This design was run with modified .lib files in place of the original ASAP7 PDK's. Gate delays, capacitances and power were changed (see the excerpt below), so these are not the results of the original ASAP7. The PDK's .lef, .gds and wire RC files are unchanged.

File: config.mk
export PLATFORM = asap7
export DESIGN_NAME = stepgen_ctrl
export DESIGN_NICKNAME = d
export VERILOG_FILES = /design/src/rtl/stepgen_ctrl_pkg.sv /design/src/rtl/stepgen_watchdog.sv /design/src/rtl/stepgen_ctrl.sv
export SDC_FILE = /design/constraint.sdc
export NUM_CORES = 1
export LEC_CHECK = 0
export BUFFER_PORTS_ARGS = -buffer_cell BUFx2_ASAP7_75t_R
export CAP_MARGIN = 0
export CORE_MARGIN = 1
export CORE_UTILIZATION = 52
export CORNER = TC
export DETAILED_ROUTE_END_ITERATION = 8
export PLACE_DENSITY = 0.84
export SLEW_MARGIN = 10
export SYNTH_ARGS = -nofsm -noshare
export SYNTH_HDL_FRONTEND = slang
export SYNTH_SLANG_ARGS = --single-unit
export TC_NLDM_LIB_FILES = /design/modified/asap7sc7p5t_AO_RVT_TT_nldm_211120.lib /design/modified/asap7sc7p5t_INVBUF_RVT_TT_nldm_220122.lib /design/modified/asap7sc7p5t_OA_RVT_TT_nldm_211120.lib /design/modified/asap7sc7p5t_SIMPLE_RVT_TT_nldm_211120.lib /design/modified/asap7sc7p5t_SEQ_RVT_TT_nldm_220123.lib
export TNS_END_PERCENT = 1
File: constraint.sdc
# times in ps, capacitances in fF
create_clock -name clk -period 530 [get_ports clk]
set_input_delay 79.5 -clock clk [delete_from_list [all_inputs] [get_ports clk]]
set_output_delay 79.5 -clock clk [all_outputs]
set_load 2 [all_outputs]
File: src/rtl/stepgen_ctrl_pkg.sv
// Shared definitions for the step generator host controller: register map
// helpers and CONTROL/status bit positions.
package stepgen_ctrl_pkg;

  localparam int CTRL_RUN     = 0;
  localparam int CTRL_CLRBITE = 1;

  localparam int STAT_ENABLE  = 0;
  localparam int STAT_BITE    = 1;

  // Per-channel velocity bytes occupy 0 .. 2*ch-1; shared registers follow.
  function automatic int addr_dirtime(input int ch);
    return 2 * ch;
  endfunction

  function automatic int addr_steptime(input int ch);
    return 2 * ch + 1;
  endfunction

  function automatic int addr_control(input int ch);
    return 2 * ch + 2;
  endfunction

endpackage

File: src/rtl/stepgen_watchdog.sv
// Commit watchdog: reloads on every commit, counts wd_tick while enabled,
// and bites (drops enable) when the count runs out.
module stepgen_watchdog #(
  parameter int            WD      = 8,
  parameter logic [WD-1:0] WD_LOAD = 8'd200
) (
  input  logic clk,
  input  logic rst_n,
  input  logic commit,
  input  logic run_req,
  input  logic clr_bite,
  input  logic wd_tick,
  output logic enable,
  output logic wd_bite,
  output logic expire
);

  logic [WD-1:0] count_q, count_d;
  logic          bite_q, bite_d;
  logic          en_q, en_d;

  // NOTE: combinational blocks use blocking '=' and assign every output a
  // default first, so no path through the block can infer a latch.
  always_comb begin
    count_d = count_q;
    bite_d  = bite_q;
    en_d    = en_q;
    expire  = 1'b0;
    if (commit) begin
      // A commit overrides any tick arriving on the same edge.
      count_d = WD_LOAD;
      bite_d  = bite_q & ~clr_bite;
      en_d    = run_req & ~bite_d;
    end else if (en_q && wd_tick && (count_q != '0)) begin
      if (count_q == WD'(1)) begin
        count_d = '0;
        bite_d  = 1'b1;
        en_d    = 1'b0;
        expire  = 1'b1;
      end else begin
        count_d = count_q - WD'(1);
      end
    end
  end

  // NOTE: state registers use non-blocking '<=' so every flop samples the
  // pre-edge values, independent of statement order.
  always_ff @(posedge clk or negedge rst_n) begin
    if (!rst_n) begin
      count_q <= '0;
      bite_q  <= 1'b0;
      en_q    <= 1'b0;
    end else begin
      count_q <= count_d;
      bite_q  <= bite_d;
      en_q    <= en_d;
    end
  end

  assign enable  = en_q;
  assign wd_bite = bite_q;

endmodule

File: src/rtl/stepgen_ctrl.sv
// Host-facing controller for CH step generators: byte-wide shadow registers,
// atomic commit, coherent position snapshot readback and a commit watchdog.
module stepgen_ctrl
  import stepgen_ctrl_pkg::*;
#(
  parameter int            CH      = 4,
  parameter int            W       = 12,
  parameter int            F       = 10,
  parameter int            T       = 5,
  parameter int            A       = 4,
  parameter int            WD      = 8,
  parameter logic [WD-1:0] WD_LOAD = 8'd200
) (
  input  logic                  clk,
  input  logic                  rst_n,
  input  logic                  wr,
  input  logic                  rd,
  input  logic [A-1:0]          addr,
  input  logic [7:0]            wdata,
  output logic [7:0]            rdata,
  input  logic                  wd_tick,
  input  logic [CH*(W+F)-1:0]   position,
  output logic [CH*(F+1)-1:0]   velocity,
  output logic [T-1:0]          dirtime,
  output logic [T-1:0]          steptime,
  output logic                  enable
);

  localparam logic [A-1:0] ADDR_DT   = A'(addr_dirtime(CH));
  localparam logic [A-1:0] ADDR_ST   = A'(addr_steptime(CH));
  localparam logic [A-1:0] ADDR_CTRL = A'(addr_control(CH));

  typedef logic [F:0] vel_t;

  vel_t          vel_sh_q [CH], vel_sh_d [CH];
  vel_t          vel_q    [CH], vel_d    [CH];
  logic [T-1:0]  dt_sh_q, dt_sh_d, st_sh_q, st_sh_d;
  logic [T-1:0]  dt_q, dt_d, st_q, st_d;
  logic [W-1:0]  snap_q   [CH], snap_d   [CH];
  logic [15:0]   snap_ext [CH];
  logic [7:0]    rdata_q, rdata_d;
  logic          commit, wd_bite, expire;

  assign commit = wr && (addr == ADDR_CTRL);

  stepgen_watchdog #(.WD(WD), .WD_LOAD(WD_LOAD)) u_wd (
    .clk      (clk),
    .rst_n    (rst_n),
    .commit   (commit),
    .run_req  (wdata[CTRL_RUN]),
    .clr_bite (wdata[CTRL_CLRBITE]),
    .wd_tick  (wd_tick),
    .enable   (enable),
    .wd_bite  (wd_bite),
    .expire   (expire)
  );

  // Readback only needs the integer part, widened to 16 bits for two bytes.
  for (genvar c = 0; c < CH; c++) begin : g_ext
    if (W < 16) begin : g_sx
      assign snap_ext[c] = {{(16 - W){snap_q[c][W-1]}}, snap_q[c]};
    end else begin : g_tr
      assign snap_ext[c] = snap_q[c][15:0];
    end
  end

  always_comb begin
    vel_sh_d = vel_sh_q;
    dt_sh_d  = dt_sh_q;
    st_sh_d  = st_sh_q;
    vel_d    = vel_q;
    dt_d     = dt_q;
    st_d     = st_q;
    snap_d   = snap_q;

    if (wr) begin
      for (int c = 0; c < CH; c++) begin
        if (addr == A'(2 * c))     vel_sh_d[c][7:0] = wdata;
        if (addr == A'(2 * c + 1)) vel_sh_d[c][F:8] = wdata[F-8:0];
      end
      if (addr == ADDR_DT) dt_sh_d = wdata[T-1:0];
      if (addr == ADDR_ST) st_sh_d = wdata[T-1:0];
    end

    if (commit) begin
      vel_d = vel_sh_q;
      dt_d  = dt_sh_q;
      st_d  = st_sh_q;
      for (int c = 0; c < CH; c++) snap_d[c] = position[c*(W+F)+F +: W];
    end else if (expire) begin
      for (int c = 0; c < CH; c++) vel_d[c] = '0;
    end
  end

  always_comb begin
    rdata_d = rdata_q;
    if (rd) begin
      rdata_d = '0;
      for (int c = 0; c < CH; c++) begin
        if (addr == A'(2 * c))     rdata_d = snap_ext[c][7:0];
        if (addr == A'(2 * c + 1)) rdata_d = snap_ext[c][15:8];
      end
      if (addr == ADDR_CTRL) begin
        rdata_d[STAT_ENABLE] = enable;
        rdata_d[STAT_BITE]   = wd_bite;
      end
    end
  end

  // NOTE: the register arrays are reset like any other flop because their
  // contents reach the outputs and readback directly; they are not RAMs.
  always_ff @(posedge clk or negedge rst_n) begin
    if (!rst_n) begin
      for (int c = 0; c < CH; c++) begin
        vel_sh_q[c] <= '0;
        vel_q[c]    <= '0;
        snap_q[c]   <= '0;
      end
      dt_sh_q <= '0;
      st_sh_q <= '0;
      dt_q    <= '0;
      st_q    <= '0;
      rdata_q <= '0;
    end else begin
      vel_sh_q <= vel_sh_d;
      vel_q    <= vel_d;
      snap_q   <= snap_d;
      dt_sh_q  <= dt_sh_d;
      st_sh_q  <= st_sh_d;
      dt_q     <= dt_d;
      st_q     <= st_d;
      rdata_q  <= rdata_d;
    end
  end

  always_comb begin
    velocity = '0;
    for (int c = 0; c < CH; c++) velocity[c*(F+1) +: F+1] = vel_q[c];
  end

  assign dirtime  = dt_q;
  assign steptime = st_q;
  assign rdata    = rdata_q;

endmodule
File: asap7_excerpts/config.mk
# Some lines of asap7/config.mk
# A value set with ?= is a default, which the design's own settings replace.
export DONT_USE_CELLS          = *x1p*_ASAP7* *xp*_ASAP7*
export DONT_USE_CELLS          += SDF* ICG*
export IO_PLACER_H             ?= M4
export IO_PLACER_V             ?= M5
export MIN_ROUTING_LAYER       ?= M2
export MIN_CLK_ROUTING_LAYER   ?= M4
export MAX_ROUTING_LAYER       ?= M7
File: asap7_excerpts/tech.lef
# Some lines of asap7/lef/asap7_tech_1x_201209.lef
LAYER M1
  TYPE ROUTING ;
  DIRECTION VERTICAL ;
  PITCH 0.036 ;
  WIDTH 0.018 ;
END M1
LAYER M2
  TYPE ROUTING ;
  DIRECTION HORIZONTAL ;
  WIDTH 0.018 ;
  PITCH 0.045 0.036 ;
END M2
LAYER M3
  TYPE ROUTING ;
  DIRECTION VERTICAL ;
  PITCH 0.036 ;
  WIDTH 0.018 ;
END M3
LAYER M4
  TYPE ROUTING ;
  DIRECTION HORIZONTAL ;
  PITCH 0.048 ;
  WIDTH 0.024 ;
END M4
LAYER M5
  TYPE ROUTING ;
  DIRECTION VERTICAL ;
  PITCH 0.048 ;
  WIDTH 0.024 ;
END M5
LAYER M6
  TYPE ROUTING ;
  DIRECTION HORIZONTAL ;
  PITCH 0.064 ;
  WIDTH 0.032 ;
END M6
LAYER M7
  TYPE ROUTING ;
  DIRECTION VERTICAL ;
  PITCH 0.064 ;
  WIDTH 0.032 ;
  TYPE ROUTING ;
  DIRECTION VERTICAL ;
END M7
# Some lines of asap7/lef/asap7sc7p5t_28_R_1x_220121a.lef
SITE asap7sc7p5t
  CLASS CORE ;
  SIZE 0.054 BY 0.270 ;
END asap7sc7p5t
File: asap7_excerpts/setRC.tcl
# Some lines of asap7/setRC.tcl
# kohm/um and fF/um, for estimates until the routed wires are extracted.
set_layer_rc -layer M2 -resistance 4.62311E-02 -capacitance 1.84542E-01
set_layer_rc -layer M3 -resistance 3.63251E-02 -capacitance 1.53955E-01
set_layer_rc -layer M4 -resistance 2.03083E-02 -capacitance 1.89434E-01
set_layer_rc -layer M5 -resistance 1.93005E-02 -capacitance 1.71593E-01
set_layer_rc -layer M6 -resistance 1.18619E-02 -capacitance 1.76146E-01
set_layer_rc -layer M7 -resistance 1.25311E-02 -capacitance 1.47030E-01
set_wire_rc -signal -resistance 3.23151E-02 -capacitance 1.73323E-01
set_wire_rc -clock -resistance 5.13971E-02 -capacitance 1.44549E-01
File: asap7_excerpts/modified/cells.lib
/* modified .lib (not the original values) */
/* An excerpt, not the whole library; the values are the modified ones that the flow read. Cells:
   for some kinds of gate, the type with the most instances after synthesis of run 1. It also covers
   part of the worst setup path after synthesis of run 1. Some of that path's arcs have their delay
   table, with only the index points near the path's slews and loads. Where several tables fit an
   arc's edges, the slowest sets its delay; tables that set no delay on this path are left out. The
   other tables are samples, cut to their first index points. All files have the units and
   conditions of the first. Everything else is left out. */
/* /design/modified/asap7sc7p5t_AO_RVT_TT_nldm_211120.lib (modified) */
library (asap7sc7p5t_AO_RVT_TT_nldm_211120) {
  delay_model : table_lookup;
  capacitive_load_unit (1,ff);
  leakage_power_unit : "1pW";
  time_unit : "1ps";
  voltage_unit : "1V";
  nom_voltage : 0.7;
  lu_table_template (delay_template_7x7_x1) {
    variable_1 : input_net_transition;
    variable_2 : total_output_net_capacitance;
  }
  cell (AO21x1_ASAP7_75t_R) {
    area : 0.08748;
    leakage_power () {
      value : 179.573;
    }
    pin (Y) {
      direction : output;
      function : "(A1 * A2) + (B)";
      timing () {
        related_pin : "A1";
        timing_sense : positive_unate;
        timing_type : combinational;
        cell_rise (delay_template_7x7_x1) {
          index_1 ("5, 10, 20");
          index_2 ("0.72, 1.44, 2.88");
          values ( \
            "12.2848, 14.696, 19.0774", \
            "13.1011, 15.5111, 19.8885", \
            "14.6005, 17.0131, 21.3994" \
          );
        }
      }
    }
    pin (A1) {
      direction : input;
      capacitance : 0.600507;
      rise_capacitance : 0.600507;
      fall_capacitance : 0.591277;
    }
    pin (A2) {
      direction : input;
      capacitance : 0.615622;
      rise_capacitance : 0.615622;
      fall_capacitance : 0.615179;
    }
    pin (B) {
      direction : input;
      capacitance : 0.616396;
      rise_capacitance : 0.609671;
      fall_capacitance : 0.616396;
    }
  }
}
/* /design/modified/asap7sc7p5t_INVBUF_RVT_TT_nldm_220122.lib (modified) */
library (asap7sc7p5t_INVBUF_RVT_TT_nldm_211120) {
  lu_table_template (delay_template_7x7_x1) {
    variable_1 : input_net_transition;
    variable_2 : total_output_net_capacitance;
  }
  cell (BUFx2_ASAP7_75t_R) {
    area : 0.0729;
    leakage_power () {
      value : 229.196;
    }
    pin (Y) {
      direction : output;
      function : "A";
    }
    pin (A) {
      direction : input;
      capacitance : 0.464823;
      rise_capacitance : 0.464823;
      fall_capacitance : 0.46478;
    }
  }
  cell (BUFx3_ASAP7_75t_R) {
    area : 0.08748;
    pin (Y) {
      direction : output;
      function : "A";
      timing () {
        related_pin : "A";
        timing_sense : positive_unate;
        timing_type : combinational;
        cell_rise (delay_template_7x7_x1) {
          index_1 ("5, 10, 20, 40");
          index_2 ("1.44, 2.88, 5.76");
          values ( \
            "15.9493, 18.4527, 22.8429", \
            "17.7923, 20.2832, 24.6707", \
            "21.2153, 23.6814, 28.0394", \
            "26.6522, 29.1918, 33.6227" \
          );
        }
      }
    }
    pin (A) {
      direction : input;
      capacitance : 0.547743;
      rise_capacitance : 0.547743;
      fall_capacitance : 0.547722;
    }
  }
  cell (BUFx6f_ASAP7_75t_R) {
    area : 0.1458;
    pin (Y) {
      direction : output;
      function : "A";
      timing () {
        related_pin : "A";
        timing_sense : positive_unate;
        timing_type : combinational;
        cell_fall (delay_template_7x7_x1) {
          index_1 ("5, 10, 20, 40");
          index_2 ("2.88, 5.76, 11.52");
          values ( \
            "16.49, 18.8285, 22.7387", \
            "18.3932, 20.7336, 24.6517", \
            "22.1108, 24.4181, 28.3366", \
            "28.3646, 30.7864, 34.841" \
          );
        }
      }
    }
    pin (A) {
      direction : input;
      capacitance : 1.0465;
      rise_capacitance : 1.04547;
      fall_capacitance : 1.0465;
    }
  }
  cell (INVx1_ASAP7_75t_R) {
    area : 0.04374;
    leakage_power () {
      value : 67.018;
    }
    pin (Y) {
      direction : output;
      function : "!A";
      timing () {
        related_pin : "A";
        timing_sense : negative_unate;
        timing_type : combinational;
        cell_rise (delay_template_7x7_x1) {
          index_1 ("5, 10");
          index_2 ("0.72, 1.44");
          values ( \
            "5.94015, 8.46348", \
            "7.48145, 9.98967" \
          );
        }
      }
    }
    pin (A) {
      direction : input;
      capacitance : 0.588932;
      rise_capacitance : 0.588932;
      fall_capacitance : 0.588665;
    }
  }
}
/* /design/modified/asap7sc7p5t_OA_RVT_TT_nldm_211120.lib (modified) */
library (asap7sc7p5t_OA_RVT_TT_nldm_211120) {
  lu_table_template (delay_template_7x7_x1) {
    variable_1 : input_net_transition;
    variable_2 : total_output_net_capacitance;
  }
  power_lut_template (power_template_7x7_x1) {
    variable_1 : input_transition_time;
    variable_2 : total_output_net_capacitance;
  }
  cell (OA21x2_ASAP7_75t_R) {
    area : 0.10206;
    leakage_power () {
      value : 252.507;
    }
    pin (Y) {
      direction : output;
      function : "(A1 * B) + (A2 * B)";
      timing () {
        related_pin : "B";
        timing_sense : positive_unate;
        timing_type : combinational;
        when : "(A1 * !A2)";
        cell_rise (delay_template_7x7_x1) {
          index_1 ("10, 20");
          index_2 ("1.44, 2.88");
          values ( \
            "27.5323, 31.9435", \
            "30.2789, 34.683" \
          );
        }
      }
      internal_power () {
        related_pin : "B";
        when : "(!A1 * A2)";
        rise_power (power_template_7x7_x1) {
          index_1 ("5, 10, 20");
          index_2 ("1.44, 2.88, 5.76");
          values ( \
            "0.154469, 0.161933, 0.169507", \
            "0.151176, 0.158415, 0.166182", \
            "0.147454, 0.150806, 0.159242" \
          );
        }
      }
    }
    pin (A1) {
      direction : input;
      capacitance : 0.416013;
      rise_capacitance : 0.410359;
      fall_capacitance : 0.416013;
    }
    pin (A2) {
      direction : input;
      capacitance : 0.438668;
      rise_capacitance : 0.437943;
      fall_capacitance : 0.438668;
    }
    pin (B) {
      direction : input;
      capacitance : 0.42949;
      rise_capacitance : 0.42949;
      fall_capacitance : 0.423833;
    }
  }
}
/* /design/modified/asap7sc7p5t_SIMPLE_RVT_TT_nldm_211120.lib (modified) */
library (asap7sc7p5t_SIMPLE_RVT_TT_nldm_211120) {
  lu_table_template (delay_template_7x7_x1) {
    variable_1 : input_net_transition;
    variable_2 : total_output_net_capacitance;
  }
  power_lut_template (power_template_7x7_x1) {
    variable_1 : input_transition_time;
    variable_2 : total_output_net_capacitance;
  }
  cell (AND2x2_ASAP7_75t_R) {
    area : 0.08748;
    leakage_power () {
      value : 127.318;
    }
    pin (Y) {
      direction : output;
      function : "(A * B)";
      timing () {
        related_pin : "A";
        timing_sense : positive_unate;
        timing_type : combinational;
        cell_rise (delay_template_7x7_x1) {
          index_1 ("5, 10");
          index_2 ("1.44, 2.88, 5.76");
          values ( \
            "26.0967, 30.9089, 39.2697", \
            "27.7235, 32.5212, 40.9141" \
          );
        }
      }
    }
    pin (A) {
      direction : input;
      capacitance : 0.478493;
      rise_capacitance : 0.478493;
      fall_capacitance : 0.465402;
    }
    pin (B) {
      direction : input;
      capacitance : 0.521059;
      rise_capacitance : 0.520765;
      fall_capacitance : 0.521059;
    }
  }
  cell (NAND2x1_ASAP7_75t_R) {
    area : 0.08748;
    leakage_power () {
      value : 143.24;
    }
    pin (Y) {
      direction : output;
      function : "(!A) + (!B)";
      timing () {
        related_pin : "B";
        timing_sense : negative_unate;
        timing_type : combinational;
        cell_rise (delay_template_7x7_x1) {
          index_1 ("5, 10, 20");
          index_2 ("0.72, 1.44, 2.88");
          values ( \
            "8.75576, 11.9419, 18.0379", \
            "10.5685, 13.6953, 19.804", \
            "13.8407, 17.4511, 23.5576" \
          );
        }
      }
      internal_power () {
        related_pin : "B";
        rise_power (power_template_7x7_x1) {
          index_1 ("5, 10, 20");
          index_2 ("0.72, 1.44");
          values ( \
            "0.300537, 0.312492", \
            "0.288714, 0.298081", \
            "0.277018, 0.284144" \
          );
        }
      }
    }
    pin (A) {
      direction : input;
      capacitance : 0.752539;
      rise_capacitance : 0.752539;
      fall_capacitance : 0.725018;
    }
    pin (B) {
      direction : input;
      capacitance : 0.752652;
      rise_capacitance : 0.751521;
      fall_capacitance : 0.752652;
    }
  }
  cell (NOR2x1_ASAP7_75t_R) {
    area : 0.08748;
    leakage_power () {
      value : 136.224;
    }
    pin (Y) {
      direction : output;
      function : "(!A * !B)";
      timing () {
        related_pin : "A";
        timing_sense : negative_unate;
        timing_type : combinational;
        cell_rise (delay_template_7x7_x1) {
          index_1 ("5, 10, 20");
          index_2 ("0.72, 1.44");
          values ( \
            "12.4398, 16.2004", \
            "14.4552, 18.2454", \
            "17.655, 21.8725" \
          );
        }
      }
    }
    pin (A) {
      direction : input;
      capacitance : 0.911238;
      rise_capacitance : 0.877006;
      fall_capacitance : 0.911238;
    }
    pin (B) {
      direction : input;
      capacitance : 0.925634;
      rise_capacitance : 0.925634;
      fall_capacitance : 0.923386;
    }
  }
  cell (OR2x2_ASAP7_75t_R) {
    area : 0.08748;
    pin (Y) {
      direction : output;
      function : "(A) + (B)";
      timing () {
        related_pin : "A";
        timing_sense : positive_unate;
        timing_type : combinational;
        cell_fall (delay_template_7x7_x1) {
          index_1 ("10, 20, 40");
          index_2 ("1.44, 2.88");
          values ( \
            "33.2998, 37.9215", \
            "36.8137, 41.4383", \
            "43.0878, 47.7514" \
          );
        }
      }
    }
    pin (A) {
      direction : input;
      capacitance : 0.476314;
      rise_capacitance : 0.465731;
      fall_capacitance : 0.476314;
    }
    pin (B) {
      direction : input;
      capacitance : 0.489518;
      rise_capacitance : 0.489518;
      fall_capacitance : 0.488385;
    }
  }
  cell (OR3x1_ASAP7_75t_R) {
    area : 0.08748;
    leakage_power () {
      value : 91.8714;
    }
    pin (Y) {
      direction : output;
      function : "(A) + (B) + (C)";
      timing () {
        related_pin : "C";
        timing_sense : positive_unate;
        timing_type : combinational;
        cell_fall (delay_template_7x7_x1) {
          index_1 ("10, 20");
          index_2 ("0.72, 1.44");
          values ( \
            "39.2499, 44.1056", \
            "42.0694, 46.9183" \
          );
        }
      }
    }
    pin (A) {
      direction : input;
      capacitance : 0.556018;
      rise_capacitance : 0.556018;
      fall_capacitance : 0.554047;
    }
    pin (B) {
      direction : input;
      capacitance : 0.519878;
      rise_capacitance : 0.509238;
      fall_capacitance : 0.519878;
    }
    pin (C) {
      direction : input;
      capacitance : 0.520147;
      rise_capacitance : 0.508515;
      fall_capacitance : 0.520147;
    }
  }
  cell (TIEHIx1_ASAP7_75t_R) {
    area : 0.04374;
    leakage_power () {
      value : 1.22757;
    }
    pin (H) {
      direction : output;
      function : "1";
    }
  }
  cell (XNOR2x1_ASAP7_75t_R) {
    area : 0.17496;
    leakage_power () {
      value : 255.583;
    }
    pin (Y) {
      direction : output;
      function : "(A * B) + (!A * !B)";
      timing () {
        related_pin : "A";
        timing_sense : positive_unate;
        timing_type : combinational;
        when : "B";
        cell_rise (delay_template_7x7_x1) {
          index_1 ("5, 10, 20");
          index_2 ("0.72, 1.44, 2.88");
          values ( \
            "19.0603, 21.209, 24.6376", \
            "20.4798, 22.534, 26.0414", \
            "23.5753, 25.6192, 29.1677" \
          );
        }
      }
    }
    pin (A) {
      direction : input;
      capacitance : 1.21565;
      rise_capacitance : 1.18909;
      fall_capacitance : 1.21565;
    }
    pin (B) {
      direction : input;
      capacitance : 1.21308;
      rise_capacitance : 1.20435;
      fall_capacitance : 1.21308;
    }
  }
}
/* /design/modified/asap7sc7p5t_SEQ_RVT_TT_nldm_220123.lib (modified) */
library (asap7sc7p5t_SEQ_RVT_TT_nldm_220123) {
  lu_table_template (delay_template_7x7) {
    variable_1 : input_net_transition;
    variable_2 : total_output_net_capacitance;
  }
  power_lut_template (passive_power_template_7x1) {
    variable_1 : input_transition_time;
  }
  cell (DFFASRHQNx1_ASAP7_75t_R) {
    area : 0.37908;
    leakage_power () {
      value : 320.296;
    }
    pin (QN) {
      direction : output;
      function : "IQN";
      timing () {
        related_pin : "CLK";
        timing_sense : non_unate;
        timing_type : rising_edge;
        cell_rise (delay_template_7x7) {
          index_1 ("5, 10");
          index_2 ("0.72, 1.44");
          values ( \
            "42.0545, 46.3075", \
            "43.4688, 47.7204" \
          );
        }
      }
    }
    pin (CLK) {
      direction : input;
      capacitance : 0.41198;
      rise_capacitance : 0.41198;
      fall_capacitance : 0.410375;
      internal_power () {
        when : "(!D * !RESETN * !SETN * !QN)";
        rise_power (passive_power_template_7x1) {
          index_1 ("5, 10, 20");
          values ( \
            "0.440573, 0.435778, 0.427726" \
          );
        }
      }
    }
    pin (D) {
      direction : input;
      capacitance : 0.499894;
      rise_capacitance : 0.499894;
      fall_capacitance : 0.497292;
    }
    pin (RESETN) {
      direction : input;
      capacitance : 0.658413;
      rise_capacitance : 0.658413;
      fall_capacitance : 0.656218;
    }
    pin (SETN) {
      direction : input;
      capacitance : 0.960711;
      rise_capacitance : 0.958744;
      fall_capacitance : 0.960711;
    }
    ff (IQN,IQNN) {
      clear : "!SETN";
      clocked_on : "CLK";
      next_state : "!D";
      preset : "!RESETN";
    }
  }
}
# results with the modified .lib
Yosys cells after proc, flatten, opt, wreduce, memory -nomap -nowiden
Index checks and enable logic that the tools add are counted.
{"block": "classes", "n_addsub": 1, "n_eq_ne": 11, "n_mux": 23, "bitwise_logic": 4, "n_reduce_logical": 19}
{"cell": "$mux 44", "count": 2}
{"cell": "$mux 8", "count": 11}
{"cell": "$reduce_and 2->1", "count": 11}
{"cell": "$eq 4x3->1 const B", "count": 4}
{"cell": "$eq 4x4->1 const B", "count": 3}
{"cell": "$mux 1", "count": 9}
{"cell": "$eq 4x2->1 const B", "count": 2}
{"cell": "$eq 8x1->1 const B", "count": 1}
{"cell": "$reduce_bool 8->1", "count": 1}
{"cell": "$sub 8x1->8 const B", "count": 1}
{"cell": "$reduce_bool 2->1", "count": 3}
{"cell": "$eq 4x1->1 const B", "count": 1}
{"cell": "$logic_not 4->1", "count": 1}
{"cell": "$logic_and 1x1->1", "count": 3}
{"cell": "$and 1x1->1", "count": 2}
{"cell": "$mux 2", "count": 1}
{"cell": "$not 1->1", "count": 2}
{"block": "totals", "reg_bits": 174, "inputBits": 105, "output_inout_bits": 63, "wordCells": 82}

Logic depth before layout (Yosys ltp)
Gate-level depths: netlist of run 1.
{"block": "depth", "ltp_word": 10, "depth_mapped": 10, "ltp_nobuf": 6}

Hierarchy
From an unflattened synthesis of run 1, not the netlist that was laid out.
{"block": "hier_totals", "cells_unflattened": 823, "area_unflattened_um2": 122.530}
{"module": "stepgen_ctrl", "instances": 1, "cells_each": 762, "area_each_um2": 113.811, "seq_area_each_um2": 62.169}
{"module": "stepgen_watchdog", "instances": 1, "cells_each": 61, "area_each_um2": 8.719, "seq_area_each_um2": 3.791}

Worst setup path before layout of run 1
No wires, ideal clock.
{"block": "synth_timing", "path_kind": "input -> register", "start": "input addr[0]", "end": "register vel_sh_q[38] (netlist bit)", "setup_ps": 15.1, "t_arrival_ps": 288.1, "required_ps": 514.9, "setup_slack_ps": 226.8, "stages": 9, "n_path_buf": 5, "cell_sequence": "BUFx6f OR2x2 BUFx6f OR3x1 BUFx6f BUFx6f NAND2x1 OA21x2 BUFx3"}
{"block": "synth_via", "elab_chain_len": 2}
{"element": "start, declared", "line_no": "stepgen_ctrl.sv:18", "source": "input logic [A-1:0] addr,"}
{"element": "$logic_not 4->1", "line_no": "stepgen_ctrl.sv:78", "source": "if (addr == A'(2 * c)) vel_sh_d[c][7:0] = wdata;"}
{"element": "$reduce_and 2->1 (no source line)"}
{"element": "end signal, assigned", "line_no": "stepgen_ctrl.sv:125", "source": "vel_sh_q <= vel_sh_d;"}
{"element": "end, declared", "line_no": "stepgen_ctrl.sv:35", "source": "vel_t vel_sh_q [CH], vel_sh_d [CH];"}
No other way between the ends.
A chain may end at the register's enable or synchronous reset.

Final worst setup path of run 1
{"block": "layout_timing", "start": "input addr[0]", "end": "register st_q[0] (netlist: steptime[0])"}
{"block": "layout_via", "elab_chain_len": 2}
{"element": "$eq 4x4->1", "line_no": "stepgen_ctrl.sv:44", "source": "assign commit = wr && (addr == ADDR_CTRL);"}
{"element": "$logic_and 1x1->1", "line_no": "stepgen_ctrl.sv:44"}
{"element": "end signal, assigned", "line_no": "stepgen_ctrl.sv:131", "source": "st_q <= st_d;"}
{"element": "end, declared", "line_no": "stepgen_ctrl.sv:38", "source": "logic [T-1:0] dt_q, dt_d, st_q, st_d;"}
No other way between the ends.

The excerpt's cells in the synthesized netlist of run 1
{"cell": "DFFASRHQNx1", "count": 174, "area_um2": 65.960}
{"cell": "NAND2x1", "count": 75, "area_um2": 6.561}
{"cell": "INVx1", "count": 74, "area_um2": 3.237}
{"cell": "BUFx2", "count": 73, "area_um2": 5.322}
{"cell": "AO21x1", "count": 71, "area_um2": 6.211}
{"cell": "OA21x2", "count": 67, "area_um2": 6.838}
{"cell": "NOR2x1", "count": 59, "area_um2": 5.161}
{"cell": "OR3x1", "count": 22, "area_um2": 1.925}
{"cell": "BUFx3", "count": 21, "area_um2": 1.837}
{"cell": "AND2x2", "count": 9, "area_um2": 0.787}
{"cell": "OR2x2", "count": 9, "area_um2": 0.787}
{"cell": "BUFx6f", "count": 8, "area_um2": 1.166}
{"cell": "XNOR2x1", "count": 1, "area_um2": 0.175}
{"cell": "TIEHIx1", "count": 1, "area_um2": 0.044}
{"cell": "other types (21)", "count": 105, "area_um2": 14.580}
{"cell": "all cells", "count": 769, "area_um2": 120.591}

Slew, load and delay along the worst setup path after synthesis of run 1
No wires, ideal clock.
{"block": "synth_launch", "path_kind": "input -> register", "port_arrival_ps": 79.5}
{"cell": "BUFx6f", "pins": "A->Y", "edges": "fall->fall", "in_slew_ps": 0.0, "fanout": 9, "load_cap_fF": 5.71, "arc_delay_ps": 16.9}
{"cell": "OR2x2", "pins": "A->Y", "edges": "fall->fall", "in_slew_ps": 11.6, "fanout": 1, "load_cap_fF": 1.05, "arc_delay_ps": 32.6}
{"cell": "BUFx6f", "pins": "A->Y", "edges": "fall->fall", "in_slew_ps": 13.4, "fanout": 8, "load_cap_fF": 4.46, "arc_delay_ps": 20.9}
{"cell": "OR3x1", "pins": "C->Y", "edges": "fall->fall", "in_slew_ps": 10.2, "fanout": 1, "load_cap_fF": 1.05, "arc_delay_ps": 41.5}
{"cell": "BUFx6f", "pins": "A->Y", "edges": "fall->fall", "in_slew_ps": 19.4, "fanout": 7, "load_cap_fF": 5.56, "arc_delay_ps": 24.0}
{"cell": "BUFx6f", "pins": "A->Y", "edges": "fall->fall", "in_slew_ps": 11.6, "fanout": 10, "load_cap_fF": 5.01, "arc_delay_ps": 20.7}
{"cell": "NAND2x1", "pins": "B->Y", "edges": "fall->rise", "in_slew_ps": 10.8, "fanout": 1, "load_cap_fF": 0.43, "arc_delay_ps": 9.6}
{"cell": "OA21x2", "pins": "B->Y", "edges": "rise->rise", "in_slew_ps": 14.9, "fanout": 1, "load_cap_fF": 0.55, "arc_delay_ps": 26.1}
{"cell": "BUFx3", "pins": "A->Y", "edges": "rise->rise", "in_slew_ps": 10.2, "fanout": 1, "load_cap_fF": 0.50, "arc_delay_ps": 16.2}
{"block": "synth_capture", "t_arrival_ps": 288.1, "required_ps": 514.9, "setup_slack_ps": 226.8}

# results with the modified .lib
==> tab_implementation.tex, run 1 <==
\begin{tabular}{lr}
\hline
Metric & Value \\
\hline
\multicolumn{2}{l}{\textbf{Timing}} \\
\quad Share of the cycle needed by the critical path after routing & 64.3\% \\
\quad Worst max-slew margin expressed relative to the limit & 11.2\% \\
\quad Clock tree skew after final layout & 7.21 ps \\
\quad Maximum clock frequency & 2930 MHz \\
\quad Setup\_tns & 0 ps \\
\quad Number of max-slew violations in the final report & 0 \\
\quad Number of setup violations in the final report & 0 \\
\quad Actual transition at the worst max-transition pin & 284 ps \\
\quad Setup repair after global routing missed its margin & false \\
\quad Minimum period implied by the final worst setup slack & 341 ps \\
\quad Endpoints failing hold & 0 \\
\multicolumn{2}{l}{\textbf{Synthesis}} \\
\quad Flip-flop and latch count after synthesis & 174 \\
\quad Netlist Area Pre-Place & 121 µm² \\
\quad Ranking of synthesized cells by area & DFFASRHQNx1\_ASAP7\_75t\_R 55\%, OA21x2\_ASAP7\_75t\_R 5.7\%, OAI22x1\_ASAP7\_75t\_R 5.6\%, NAND2x1\_ASAP7\_75t\_R 5.4\%, AO21x1\_ASAP7\_75t\_R 5.2\% \\
\quad Area share of the largest cell type after synthesis & 54.7\% \\
\quad Yosys warnings & 1 \\
\quad Count of cell types in the netlist & 35 \\
\quad Syn avg cell area & 0.157 µm² \\
\quad Part of the Yosys area used for sequential elements & 54.7\% \\
\quad Syn Inst Count & 769 \\
\quad Cell type with the highest aggregate area in the netlist & DFFASRHQNx1\_ASAP7\_75t\_R \\
\multicolumn{2}{l}{\textbf{Final layout}} \\
\quad Layout cell share with drive strength beyond 1 & 27.2\% \\
\quad Count of inserted antenna diode cells & 0 \\
\quad Number of fill cells in the layout & 1152 \\
\quad Finished layout cell area & 138 µm² \\
\quad Area Growth Syn to Fin & 14.4\% \\
\quad Final-stage net count & 1091 \\
\quad Area of all sequential standard cells & 66.0 µm² \\
\quad Highest-count cells in the layout ignoring fill and taps & 174 x DFFASRHQNx1\_ASAP7\_75t\_R, 174 x TIEHIx1\_ASAP7\_75t\_R, 126 x BUFx2\_ASAP7\_75t\_R \\
\quad Utilization of the core after routing & 60.1\% \\
\quad Combined area of the multi-input logic cells & 41.4 µm² \\
\multicolumn{2}{l}{\textbf{GRT}} \\
\quad Via count of the first global-routing pass & 6809 \\
\quad Global-route wire length before repair & 3470 µm \\
\quad Pin count of the biggest net entering global routing & 118 \\
\quad Global Route Usage Sum & 8.97\% \\
\quad Total global routing overflow & 0 \\
\multicolumn{2}{l}{\textbf{Setup path}} \\
\quad Crit path buffers/inverters & 3 \\
\quad Max incr delay on CP & 65 ps \\
\quad Critical path's slowest cell & AND5x1\_ASAP7\_75t\_R \\
\quad Kind of start point of the critical path & primary input \\
\quad Critical register-to-register path endpoint & velocity[15] \\
\quad Largest fanout of any net on the critical path & 117 \\
\quad Critical Path End Type & register \\
\quad Start of the worst register-to-register path & u\_wd.count\_q[2] \\
\quad Worst setup path class & in2reg \\
\quad Largest delay share family, worst path & buffers and inverters \\
\quad Worst endpoint required time & 592 ps \\
\quad Number of logic stages on the critical path including buffering & 5 \\
\quad WP data arrival & 403 ps \\
\quad Cell-by-cell listing of the critical path & BUFx2, INVx2, AND5x1, BUFx6f, OA21x2 \\
\quad Reg2Reg Depth & 6 \\
\quad Register-to-Register Setup Slack & 192 ps \\
\multicolumn{2}{l}{\textbf{Clocking}} \\
\quad Clock root buffer master & BUFx4\_ASAP7\_75t\_R \\
\quad Count of clock tree sinks & 174 \\
\quad Clock Path Buffers & 2 \\
\quad Setup bufs post-CTS & 0 \\
\quad Number of clock buffers inserted by TritonCTS & 17 \\
\quad Latest clock arrival within the worst-skew pair & 86 ps \\
\quad \# resized after CTS & 0 \\
\quad Clock tree from TritonCTS & built \\
\quad Post-CTS Hold Buffers & 0 \\
\quad Deepest level of the CTS H-tree & 4 \\
\quad Clock transition at the registers of the reported paths & 21 ps \\
\multicolumn{2}{l}{\textbf{Floorplan}} \\
\quad Ports & 168 \\
\quad Horizontal extent of the die & 17.2 µm \\
\quad Die Span Y & 17.2 µm \\
\quad Die Outline Area & 297 µm² \\
\quad Initial core utilization & 52.6\% \\
\quad Placeable core region & 229 µm² \\
\quad Std cell rows & 56 \\
\multicolumn{2}{l}{\textbf{Min path}} \\
\quad Hold Path Sink & snap\_ext[36] \\
\quad Cell depth of the worst min-delay path & 2 \\
\quad Hold wc startpoint & position[36] \\
\quad Worst hold path class & in2reg \\
\multicolumn{2}{l}{\textbf{Route}} \\
\quad Post-detailed-route via-to-cell ratio & 6.79 \\
\quad DRC Markers & 0 \\
\quad Routed wl M3 & 1040 µm \\
\quad Routed length per placed instance & 1.96 µm \\
\quad Total routed wirelength & 2180 µm \\
\quad Number of vias after detailed routing & 7539 \\
\quad Drt first pass iters & 4 \\
\quad Count of nets left with antenna violations after detail routing & 0 \\
\quad Drt initial violations & 221 \\
\quad Routed wl M4 & 237 µm \\
\quad Total routed wire length on the M2 layer & 831 µm \\
\multicolumn{2}{l}{\textbf{Run status}} \\
\quad Outcome & completed \\
\multicolumn{2}{l}{\textbf{Power}} \\
\quad Leakage component of the power & 113 nW \\
\quad Worst vdd rail ir drop & 3.18 mV \\
\quad Cell Pwr Density & 10800 nW/µm² \\
\multicolumn{2}{l}{\textbf{Place}} \\
\quad Count of input and output buffers & 127 \\
\quad RePlAce Congestion & 0.548 \\
\quad Cell area reported after detailed placement & 132 µm² \\
\quad HPWL reported at the end of detailed placement & 1510 µm \\
\multicolumn{2}{l}{\textbf{Flow run}} \\
\quad Count of maximum capacitance violations & 0 \\
\hline
\end{tabular}
per-stage QoR:
stage | std cells | hold WS (ps) | power, mW | setup slack [ps]
after floorplan | 942 | 43.7 | 1.12 | 227
after global placement | 1079 | 45.4 | 1.16 | 158
after detailed placement | 1079 | 45.5 | 1.17 | 154
after CTS | 1111 | 8.88 | 1.49 | 200
after global routing | 1111 | 4.56 | 1.52 | 184
final | 1111 | 9.60 | 1.49 | 189
how the worst max path moves through the flow:
stage	to	startpoint	slack [ps]
2_1_floorplan	vel_sh_q[38]	addr[0]	227
3_3_place_gp	steptime[1]	addr[0]	158
3_5_place_dp	u_wd.enable	addr[1]	154
4_1_cts	velocity[13]	u_wd.count_q[2]	200
5_1_grt	velocity[2]	u_wd.count_q[2]	184
6_report	steptime[0]	addr[0]	189
kinds of logic (layout without fill, tap and decap cells):
kind of cell,count (synthesis),count (layout),synth area share [%]
compound gates,214,214,19.7
simple gates,191,191,14.2
buf+inv,186,243,11.0
flops,174,174,54.7
xor+xnor,3,3,0.411
other cells,1,174,0.0363
cell usage after synthesis:
master / n
DFFASRHQNx1_ASAP7_75t_R: 174
NAND2x1_ASAP7_75t_R: 75
INVx1_ASAP7_75t_R: 74
BUFx2_ASAP7_75t_R: 73
AO21x1_ASAP7_75t_R: 71
OA21x2_ASAP7_75t_R: 67
NOR2x1_ASAP7_75t_R: 59
OAI22x1_ASAP7_75t_R: 46
OR3x1_ASAP7_75t_R: 22
BUFx3_ASAP7_75t_R: 21
AND2x2_ASAP7_75t_R: 9
OR2x2_ASAP7_75t_R: 9
BUFx6f_ASAP7_75t_R: 8
OAI21x1_ASAP7_75t_R: 8
AO222x2_ASAP7_75t_R: 5
AO22x1_ASAP7_75t_R: 5
BUFx12f_ASAP7_75t_R: 5
AND3x1_ASAP7_75t_R: 4
AND4x1_ASAP7_75t_R: 4
AOI21x1_ASAP7_75t_R: 4
INVx2_ASAP7_75t_R: 4
AND5x1_ASAP7_75t_R: 3
OA22x2_ASAP7_75t_R: 3
NAND2x2_ASAP7_75t_R: 2
OA211x2_ASAP7_75t_R: 2
OA33x2_ASAP7_75t_R: 2
OR4x1_ASAP7_75t_R: 2
AND2x4_ASAP7_75t_R: 1
AND3x2_ASAP7_75t_R: 1
AOI22x1_ASAP7_75t_R: 1
BUFx4f_ASAP7_75t_R: 1
TIEHIx1_ASAP7_75t_R: 1
XNOR2x1_ASAP7_75t_R: 1
XNOR2x2_ASAP7_75t_R: 1
XOR2x2_ASAP7_75t_R: 1
where the power goes:
group	switching (mW)	internal [mW]	leakage, nW
sequential	0.0716	0.797	35.4
combinational	0.121	0.167	65.6
clock	0.153	0.180	12.4
total	0.346	1.14	113
worst reg2reg max path: stages, from the launching register on:
cell,delay [ps]
DFFASRHQNx1_ASAP7_75t_R,57
AND3x1_ASAP7_75t_R,44
AND3x1_ASAP7_75t_R,40
AND3x1_ASAP7_75t_R,40
OR2x2_ASAP7_75t_R,30
BUFx3_ASAP7_75t_R,67
OAI22x1_ASAP7_75t_R,50
flip-flops by register name (all words and copies together) (netlist names), 5 cells and up:
name          count
snap_ext         48
vel_sh_q         44
velocity         44
rdata             8
u_wd.count_q      8
dirtime           5
dt_sh_q           5
st_sh_q           5
steptime          5
final cells by class:
class | instances | share of cell area, %
clock buffers | 19 | 2.84
clock inverters | 13 | 1.80
inverters | 78 | 2.51
multi-input cells | 408 | 30.0
flip-flops and latches | 174 | 47.8
well taps | 112 | 2.37
tie cells | 174 | 5.52
repair buffers | 133 | 7.19
metal layers:
metal	track usage (%)	up-vias	share of wire [%]
M7	0	-	0
M6	0	0	0
M5	2.58	2	3.4
M4	2.92	90	11
M3	16.9	536	48
M2	22.1	4182	38
M1	-	2729	-
Note: power is estimated with default switching activity, not from simulation.
==> run 2, diff against run 1 <==
--- a/config.mk
+++ b/config.mk
@@ -5,6 +5,7 @@
 export SDC_FILE = /design/constraint.sdc
 export NUM_CORES = 1
 export LEC_CHECK = 0
+export ABC_AREA = 1
 export BUFFER_PORTS_ARGS = -buffer_cell BUFx2_ASAP7_75t_R
 export CAP_MARGIN = 0
 export CORE_MARGIN = 1
==> constraint.sdc (replaced) <==
# times in ps, capacitances in fF
create_clock -name clk -period 350 [get_ports clk]
set_input_delay 52.5 -clock clk [delete_from_list [all_inputs] [get_ports clk]]
set_output_delay 52.5 -clock clk [all_outputs]
set_load 2 [all_outputs]
# results with the modified .lib
==> tab_implementation.tex, run 2 <==
\begin{tabular}{lr}
\hline
Metric & Value \\
\hline
\multicolumn{2}{l}{\textbf{Timing}} \\
\quad Share of the cycle needed by the critical path after routing & 83.1\% \\
\quad Number of setup violations in the final report & 0 (unchanged) \\
\quad Actual transition at the worst max-transition pin & 155 ps (-130 ps) \\
\quad Endpoints failing hold & 0 (unchanged) \\
\quad Setup repair after global routing missed its margin & false \\
\quad Clock tree skew after final layout & 5.77 ps (-1.44 ps) \\
\quad Maximum clock frequency & 3440 MHz \\
\quad Number of max-slew violations in the final report & 0 (unchanged) \\
\quad Minimum period implied by the final worst setup slack & 291 ps \\
\quad Worst max-slew margin expressed relative to the limit & 51.7\% (+40 points) \\
\quad Final-layout worst hold slack & 3.85 ps (-5.75 ps) \\
\quad Setup\_tns & 0 ps (unchanged) \\
\multicolumn{2}{l}{\textbf{Final layout}} \\
\quad Number of fill cells in the layout & 1127 (-2.2\%) \\
\quad Highest-count cells in the layout ignoring fill and taps & 237 x INVx1\_ASAP7\_75t\_R, 221 x BUFx2\_ASAP7\_75t\_R, 174 x DFFASRHQNx1\_ASAP7\_75t\_R, 174 x TIEHIx1\_ASAP7\_75t\_R, 122 x NOR2x1\_ASAP7\_75t\_R \\
\quad Layout cell share with drive strength beyond 1 & 23.6\% (-3.6 points) \\
\quad Final-stage net count & 1360 (+25\%) \\
\quad Number of flip-flops in the largest register & 48 (unchanged) \\
\quad Finished layout cell area & 154 µm² (+11\%) \\
\quad Count of inserted antenna diode cells & 0 (unchanged) \\
\quad Area Growth Syn to Fin & 25.1\% \\
\quad Most common library cell in the layout ignoring fill and taps & INVx1\_ASAP7\_75t\_R \\
\multicolumn{2}{l}{\textbf{Place}} \\
\quad Count of input and output buffers & 127 (unchanged) \\
\quad RePlAce Congestion & 0.553 (+0.91\%) \\
\quad HPWL reported at the end of detailed placement & 1690 µm (+12\%) \\
\quad Cell area reported after detailed placement & 140 µm² (+6.6\%) \\
\multicolumn{2}{l}{\textbf{GRT}} \\
\quad M3 track utilization from global routing & 20.8\% (+4.0 points) \\
\quad Total global routing overflow & 0 (unchanged) \\
\quad Via count of the first global-routing pass & 7803 (+15\%) \\
\quad Layer with the highest usage after global routing & M2 \\
\quad Global Route Usage Sum & 9.66\% (+0.69 points) \\
\quad M2 GRT Util & 20.9\% (-1.2 points) \\
\quad Pin count of the biggest net entering global routing & 65 (-45\%) \\
\quad M4 Usage GRT & 2.87\% (-0.048 points) \\
\quad Global-route wire length before repair & 3780 µm (+9.0\%) \\
\multicolumn{2}{l}{\textbf{Floorplan}} \\
\quad Initial core utilization & 53.0\% (+0.46 points) \\
\quad Std cell rows & 56 (unchanged) \\
\quad Die Span Y & 17.4 µm (+0.86\%) \\
\quad Horizontal extent of the die & 17.4 µm (+0.86\%) \\
\quad Die Outline Area & 302 µm² (+1.7\%) \\
\quad Placeable core region & 232 µm² (+1.1\%) \\
\quad Ports & 168 (unchanged) \\
\multicolumn{2}{l}{\textbf{Setup path}} \\
\quad Worst setup path class & reg2reg \\
\quad WP data arrival & 368 ps (-34 ps) \\
\quad Largest fanout of any net on the critical path & 45 (-62\%) \\
\quad Reg2Reg Depth & 8 (+2) \\
\quad Start of the worst register-to-register path & u\_wd.count\_q[1] \\
\quad Kind of start point of the critical path & register \\
\quad Critical register-to-register path endpoint & velocity[36] \\
\quad Worst endpoint required time & 427 ps (-164 ps) \\
\quad Critical Path End Type & register \\
\quad Register-to-Register Setup Slack & 59 ps (-133 ps) \\
\multicolumn{2}{l}{\textbf{Synthesis}} \\
\quad Count of cell types in the netlist & 29 (-17\%) \\
\quad Flip-flop and latch count after synthesis & 174 (unchanged) \\
\quad Syn avg cell area & 0.142 µm² (-9.3\%) \\
\quad Most frequently used cell type in the post-synthesis netlist & INVx1\_ASAP7\_75t\_R \\
\quad Yosys warnings & 1 (unchanged) \\
\quad Area share of the largest cell type after synthesis & 53.6\% (-1.1 points) \\
\quad Netlist Area Pre-Place & 123 µm² (+2.0\%) \\
\quad Ranking of synthesized cells by area & DFFASRHQNx1\_ASAP7\_75t\_R 54\%, NOR2x1\_ASAP7\_75t\_R 8.7\%, INVx1\_ASAP7\_75t\_R 8.4\%, AO21x1\_ASAP7\_75t\_R 8.2\%, AOI22x1\_ASAP7\_75t\_R 6.4\% \\
\quad Part of the Yosys area used for sequential elements & 53.6\% (-1.1 points) \\
\quad Top post-synthesis cells by count & 237 x INVx1\_ASAP7\_75t\_R, 174 x DFFASRHQNx1\_ASAP7\_75t\_R, 122 x NOR2x1\_ASAP7\_75t\_R \\
\quad Cell type with the highest aggregate area in the netlist & DFFASRHQNx1\_ASAP7\_75t\_R \\
\quad Syn Inst Count & 864 (+12\%) \\
\quad Prevailing post-synth register cell & DFFASRHQNx1\_ASAP7\_75t\_R \\
\quad Share of flip-flops with an asynchronous set or reset & 100\% (unchanged) \\
\multicolumn{2}{l}{\textbf{Flow run}} \\
\quad Count of maximum capacitance violations & 0 (unchanged) \\
\multicolumn{2}{l}{\textbf{Clocking}} \\
\quad Clock tree from TritonCTS & built \\
\quad Latest clock arrival within the worst-skew pair & 85 ps (about the same) \\
\quad Count of clock tree sinks & 174 (unchanged) \\
\quad Clock Path Buffers & 2 (unchanged) \\
\quad Clock root buffer master & BUFx4\_ASAP7\_75t\_R \\
\quad Deepest level of the CTS H-tree & 4 (unchanged) \\
\quad Clock transition at the registers of the reported paths & 18 ps (-3 ps) \\
\quad Number of clock buffers inserted by TritonCTS & 17 (unchanged) \\
\multicolumn{2}{l}{\textbf{Power}} \\
\quad Leakage component of the power & 136 nW (+20\%) \\
\quad Worst vdd rail ir drop & 5.39 mV (+69\%) \\
\quad Cell Pwr Density & 14400 nW/µm² (+34\%) \\
\multicolumn{2}{l}{\textbf{Route}} \\
\quad Drt first pass iters & 4 (unchanged) \\
\quad Routed length per placed instance & 1.76 µm (-10\%) \\
\quad Drt initial violations & 118 (-47\%) \\
\quad Post-detailed-route via-to-cell ratio & 6.08 (-10\%) \\
\quad DRC Markers & 0 (unchanged) \\
\quad Total routed wirelength & 2430 µm (+12\%) \\
\quad Number of vias after detailed routing & 8386 (+11\%) \\
\quad Count of nets left with antenna violations after detail routing & 0 (unchanged) \\
\multicolumn{2}{l}{\textbf{Run status}} \\
\quad Outcome & completed \\
\multicolumn{2}{l}{\textbf{Min path}} \\
\quad Worst hold path class & in2reg \\
\quad Cell depth of the worst min-delay path & 3 (+1) \\
\quad Hold wc startpoint & position[64] \\
\quad Hold Path Sink & snap\_ext[26] \\
\hline
\end{tabular}
[run 2: worst max-delay path by stage]
stage	endpoint	from	slack (ps)	cells after the start
after floorplan	u_wd.count_q[5]	u_wd.count_q[0]	101	8
after global placement	u_wd.enable	addr[2]	48	10
after detailed placement	u_wd.enable	addr[2]	47	10
after CTS	u_wd.count_q[5]	u_wd.count_q[1]	67	8
after global routing	velocity[36]	u_wd.count_q[1]	47	8
final	velocity[36]	u_wd.count_q[1]	59	8
[run 2: cell type report]
class                           count  area [µm²]  area share (%)
Tie cell                          174        7.61            4.95
Clock inverter                     15        3.19            2.08
Inverter                          241        10.6            6.90
Sequential cell                   174        66.0            42.9
Multi-Input combinational cell    414        42.4            27.6
Timing Repair Buffer              233        17.4            11.3
Tap cell                          112        3.27            2.12
Clock buffer                       17        3.37            2.19
[run 2: metrics by stage]
step	cells	total power [mW]	worst slack [ps]	utilization [%]
2_1_floorplan	1037	1.61	101	-
3_3_place_gp	1253	1.72	47.7	60.5
3_5_place_dp	1253	1.73	46.8	60.5
4_1_cts	1357	2.22	66.5	65.6
5_1_grt	1380	2.28	46.7	66.3
6_report	1380	2.22	59.1	66.3
[run 2: critical path, stage by stage (launching register included)]
cell	delay [ps]
DFFASRHQNx1_ASAP7_75t_R	60
NAND2x1_ASAP7_75t_R	29
NOR2x1_ASAP7_75t_R	36
AO21x1_ASAP7_75t_R	28
INVx1_ASAP7_75t_R	21
AOI21x1_ASAP7_75t_R	12
BUFx6f_ASAP7_75t_R	39
AOI22x1_ASAP7_75t_R	24
INVx1_ASAP7_75t_R	9
[run 2: cells by family after synthesis]
family                    after synthesis  share of synthesized area [%]
DFF                                   174                           53.6
and+or+nand+nor                       204                           15.5
AOI/OAI and AO/OA                     209                           18.9
buffers and inverters                 275                           11.8
xor gates and xnor gates                1                          0.130
other                                   1                         0.0356
[run 2: metal layers]
metal  vias to the layer above  wire length, µm
M7                           -                0
M1                        3222                -
M6                           0                0
M4                          76              268
M2                        4588              789
M3                         500             1300
M5                           0               75
[run 2: what timing repair did]
item / in CTS / in global routing
endpoints found under the hold margin: 93 / 23
hold buffers: 72 / 23
gates resized for setup: 0 / 0
setup buffers: 0 / 0
[run 2: where the power goes]
| part | switching, mW | internal (mW) |
|---|---|---|
| logic | 0.267 | 0.247 |
| clock network | 0.242 | 0.248 |
| registers | 0.0794 | 1.13 |
==> run 3, diff against run 2 <==
==> constraint.sdc (replaced) <==
# times in ps, capacitances in fF
create_clock -name clk -period 280 [get_ports clk]
set_input_delay 42 -clock clk [delete_from_list [all_inputs] [get_ports clk]]
set_output_delay 42 -clock clk [all_outputs]
set_load 2 [all_outputs]
# results with the modified .lib
==> tab_implementation.tex, run 3 (synthesized netlist as in run 2, its figures left out) <==
\begin{tabular}{lr}
\hline
Metric & Value \\
\hline
\multicolumn{2}{l}{\textbf{Final layout}} \\
\quad Count of inserted antenna diode cells & 0 (unchanged) \\
\quad Most common library cell in the layout ignoring fill and taps & BUFx2\_ASAP7\_75t\_R \\
\quad Final-stage net count & 1395 (+2.6\%) \\
\quad Utilization of the core after routing & 67.6\% (+1.3 points) \\
\quad Highest-count cells in the layout ignoring fill and taps & 240 x BUFx2\_ASAP7\_75t\_R, 237 x INVx1\_ASAP7\_75t\_R, 174 x DFFASRHQNx1\_ASAP7\_75t\_R, 174 x TIEHIx1\_ASAP7\_75t\_R, 122 x NOR2x1\_ASAP7\_75t\_R \\
\quad Area Growth Syn to Fin & 27.5\% \\
\quad Number of flip-flops in the largest register & 48 (unchanged) \\
\quad Number of fill cells in the layout & 1083 (-3.9\%) \\
\quad Layout cell share with drive strength beyond 1 & 25.6\% (+2.1 points) \\
\multicolumn{2}{l}{\textbf{GRT}} \\
\quad Total global routing overflow & 0 (unchanged) \\
\quad Global-route wire length before repair & 3940 µm (+4.2\%) \\
\quad Via count of the first global-routing pass & 8079 (+3.5\%) \\
\quad Pin count of the biggest net entering global routing & 60 (-7.7\%) \\
\quad Global Route Usage Sum & 10.1\% (+0.42 points) \\
\multicolumn{2}{l}{\textbf{Setup path}} \\
\quad Cell repeated most along the worst path & INVx1\_ASAP7\_75t\_R \\
\quad Critical register-to-register path endpoint & velocity[37] \\
\quad Register-to-Register Setup Slack & 21 ps (-38 ps) \\
\quad Worst setup path class & reg2reg \\
\quad Critical Path End Type & register \\
\quad Worst endpoint required time & 357 ps (-70 ps) \\
\quad Largest delay share family, worst path & buffers and inverters \\
\quad Cell-by-cell listing of the critical path & NAND2x1, NOR2x1, AO21x1, INVx1, AOI21x1, BUFx3, AOI22x1, INVx1 \\
\quad Largest fanout of any net on the critical path & 11 (-76\%) \\
\quad Kind of start point of the critical path & register \\
\quad Crit path buffers/inverters & 3 (unchanged) \\
\quad WP data arrival & 336 ps (-32 ps) \\
\quad Max incr delay on CP & 59 ps (-2 ps) \\
\quad Critical path's slowest cell & DFFASRHQNx1\_ASAP7\_75t\_R \\
\quad Reg2Reg Depth & 8 (unchanged) \\
\quad Start of the worst register-to-register path & u\_wd.count\_q[0] \\
\multicolumn{2}{l}{\textbf{Route}} \\
\quad Routed wl M4 & 276 µm (+3.0\%) \\
\quad Routed length per placed instance & 1.71 µm (-3.0\%) \\
\quad Total routed wire length on the M2 layer & 803 µm (+1.8\%) \\
\quad Count of nets left with antenna violations after detail routing & 0 (unchanged) \\
\quad Drt first pass iters & 4 (unchanged) \\
\quad Post-detailed-route via-to-cell ratio & 6.03 (-0.79\%) \\
\quad Routed wl M3 & 1270 µm (-2.1\%) \\
\quad DRC Markers & 0 (unchanged) \\
\quad Total routed wirelength & 2420 µm (-0.49\%) \\
\quad Drt initial violations & 209 (+77\%) \\
\quad Number of vias after detailed routing & 8531 (+1.7\%) \\
\multicolumn{2}{l}{\textbf{Timing}} \\
\quad Maximum clock frequency & 3870 MHz (+12\%) \\
\quad Minimum period implied by the final worst setup slack & 259 ps (-32.2 ps) \\
\quad Worst max-slew margin expressed relative to the limit & 45.6\% (-6.1 points) \\
\quad Number of max-slew violations in the final report & 0 (unchanged) \\
\quad Setup\_tns & 0 ps (unchanged) \\
\quad Share of the cycle needed by the critical path after routing & 92.4\% (+9.3 points) \\
\quad Setup repair after global routing missed its margin & false \\
\quad Number of setup violations in the final report & 0 (unchanged) \\
\quad Actual transition at the worst max-transition pin & 174 ps (+19.7 ps) \\
\quad Endpoints failing hold & 0 (unchanged) \\
\quad Clock tree skew after final layout & 6.36 ps (+0.595 ps) \\
\multicolumn{2}{l}{\textbf{Floorplan}} \\
\quad Std cell rows & 56 (unchanged) \\
\quad Initial core utilization & 53.0\% (unchanged) \\
\quad Die Outline Area & 302 µm² (unchanged) \\
\quad Ports & 168 (unchanged) \\
\quad Placeable core region & 232 µm² (unchanged) \\
\quad Die Span Y & 17.4 µm (unchanged) \\
\quad Horizontal extent of the die & 17.4 µm (unchanged) \\
\multicolumn{2}{l}{\textbf{Clocking}} \\
\quad \# resized after CTS & 0 (unchanged) \\
\quad Number of clock buffers inserted by TritonCTS & 17 (unchanged) \\
\quad Latest clock arrival within the worst-skew pair & 86 ps (about the same) \\
\quad Count of clock tree sinks & 174 (unchanged) \\
\quad Clock transition at the registers of the reported paths & 17 ps (about the same) \\
\quad Clock tree from TritonCTS & built \\
\quad Deepest level of the CTS H-tree & 4 (unchanged) \\
\quad Clock Path Buffers & 2 (unchanged) \\
\quad Clock root buffer master & BUFx4\_ASAP7\_75t\_R \\
\multicolumn{2}{l}{\textbf{Place}} \\
\quad HPWL reported at the end of detailed placement & 1730 µm (+2.7\%) \\
\quad Count of input and output buffers & 127 (unchanged) \\
\quad RePlAce Congestion & 0.547 (-1.0\%) \\
\multicolumn{2}{l}{\textbf{Power}} \\
\quad Fraction of power consumed by sequential logic & 53.7\% (-1.0 points) \\
\quad Cell Pwr Density & 18000 nW/µm² (+25\%) \\
\quad Fraction of power consumed by combinational cells & 23.2\% (about the same) \\
\quad Worst vdd rail ir drop & 6.45 mV (+20\%) \\
\quad Cell-internal power & 2.13 mW (+30\%) \\
\quad Power spent charging and discharging nets & 702 µW (+19\%) \\
\quad Sw Share & 24.8\% (-1.7 points) \\
\quad Leakage component of the power & 148 nW (+8.3\%) \\
\quad Power share of the clock group & 23.1\% (+1.0 points) \\
\multicolumn{2}{l}{\textbf{Run status}} \\
\quad Outcome & completed \\
\multicolumn{2}{l}{\textbf{Min path}} \\
\quad Cell depth of the worst min-delay path & 3 (unchanged) \\
\quad Hold Path Sink & rdata[7] \\
\quad Worst hold path class & in2reg \\
\quad Hold wc startpoint & rd \\
\multicolumn{2}{l}{\textbf{Flow run}} \\
\quad Count of maximum capacitance violations & 0 (unchanged) \\
\hline
\end{tabular}
run 3: cell count changes in the layout (fill, tap and decap cells not counted), sizes merged:
cell | before | now
BUF | 250 | 289
INV | 249 | 250
CKINVDC | 7 | 2
run 3: tightest hold or removal path, cell delays in order:
cell	delay, ps
BUFx2_ASAP7_75t_R	16
OA21x2_ASAP7_75t_R	33
AOI21x1_ASAP7_75t_R	10
run 3: layer usage:
metal  GRT usage [%]  vias up  part of all wire, %
M7                 0        -                    0
M4              2.92       83                   11
M5              2.27        0                  2.9
M3              22.0      614                   52
M2              21.9     4542                   33
M1                 -     3292                    -
M6                 0        0                    0
run 3: how the worst max path moves through the flow:
stage	startpoint	endpoint	slack (ps)	depth (start not counted)
after floorplan	u_wd.count_q[0]	u_wd.count_q[5]	31	8
after global placement	addr[3]	vel_sh_q[17]	17	7
after detailed placement	addr[3]	vel_sh_q[17]	13	7
after CTS	u_wd.count_q[0]	velocity[37]	24	8
after global routing	u_wd.count_q[0]	velocity[37]	10	8
final	u_wd.count_q[0]	velocity[37]	21	8
run 3: power groups by stage:
stage | registers [mW] | clock network [mW] | logic, mW
6_report | 1.52 | 0.654 | 0.656
5_1_grt | 1.53 | 0.677 | 0.694
4_1_cts | 1.52 | 0.657 | 0.655
3_5_place_dp | 1.54 | 0 | 0.626
3_3_place_gp | 1.54 | 0 | 0.615
2_1_floorplan | 1.53 | 0 | 0.488
run 3: what timing repair did:
item / in CTS / in global routing
endpoints found under the hold margin: 100 / 4
hold buffers: 111 / 2
setup buffers: 0 / 0
run 3: layout make-up:
class                   count  area, µm²  share of cell area [%]
clock buffers              21       4.75                    3.03
clock inverters            11       1.40                   0.893
inverters                 241       10.6                    6.77
multi-input cells         414       42.4                    27.1
flip-flops and latches    174       66.0                    42.1
well taps                 112       3.27                    2.08
tie cells                 174       7.61                    4.86
repair buffers            268       20.7                    13.2
run 3: per-stage QoR:
step / cell area [µm²] / hold WS [ps] / worst slack [ps] / cells / total power, mW
finish: 157 / 5.57 / 21.3 / 1415 / 2.83
global route: 157 / 2.95 / 9.67 / 1415 / 2.90
CTS: 157 / 0.902 / 23.6 / 1413 / 2.83
detailed placement: 142 / 45.9 / 12.9 / 1270 / 2.17
global placement: 142 / 46.4 / 16.6 / 1270 / 2.15
floorplan: 131 / 24.6 / 31.4 / 1037 / 2.01
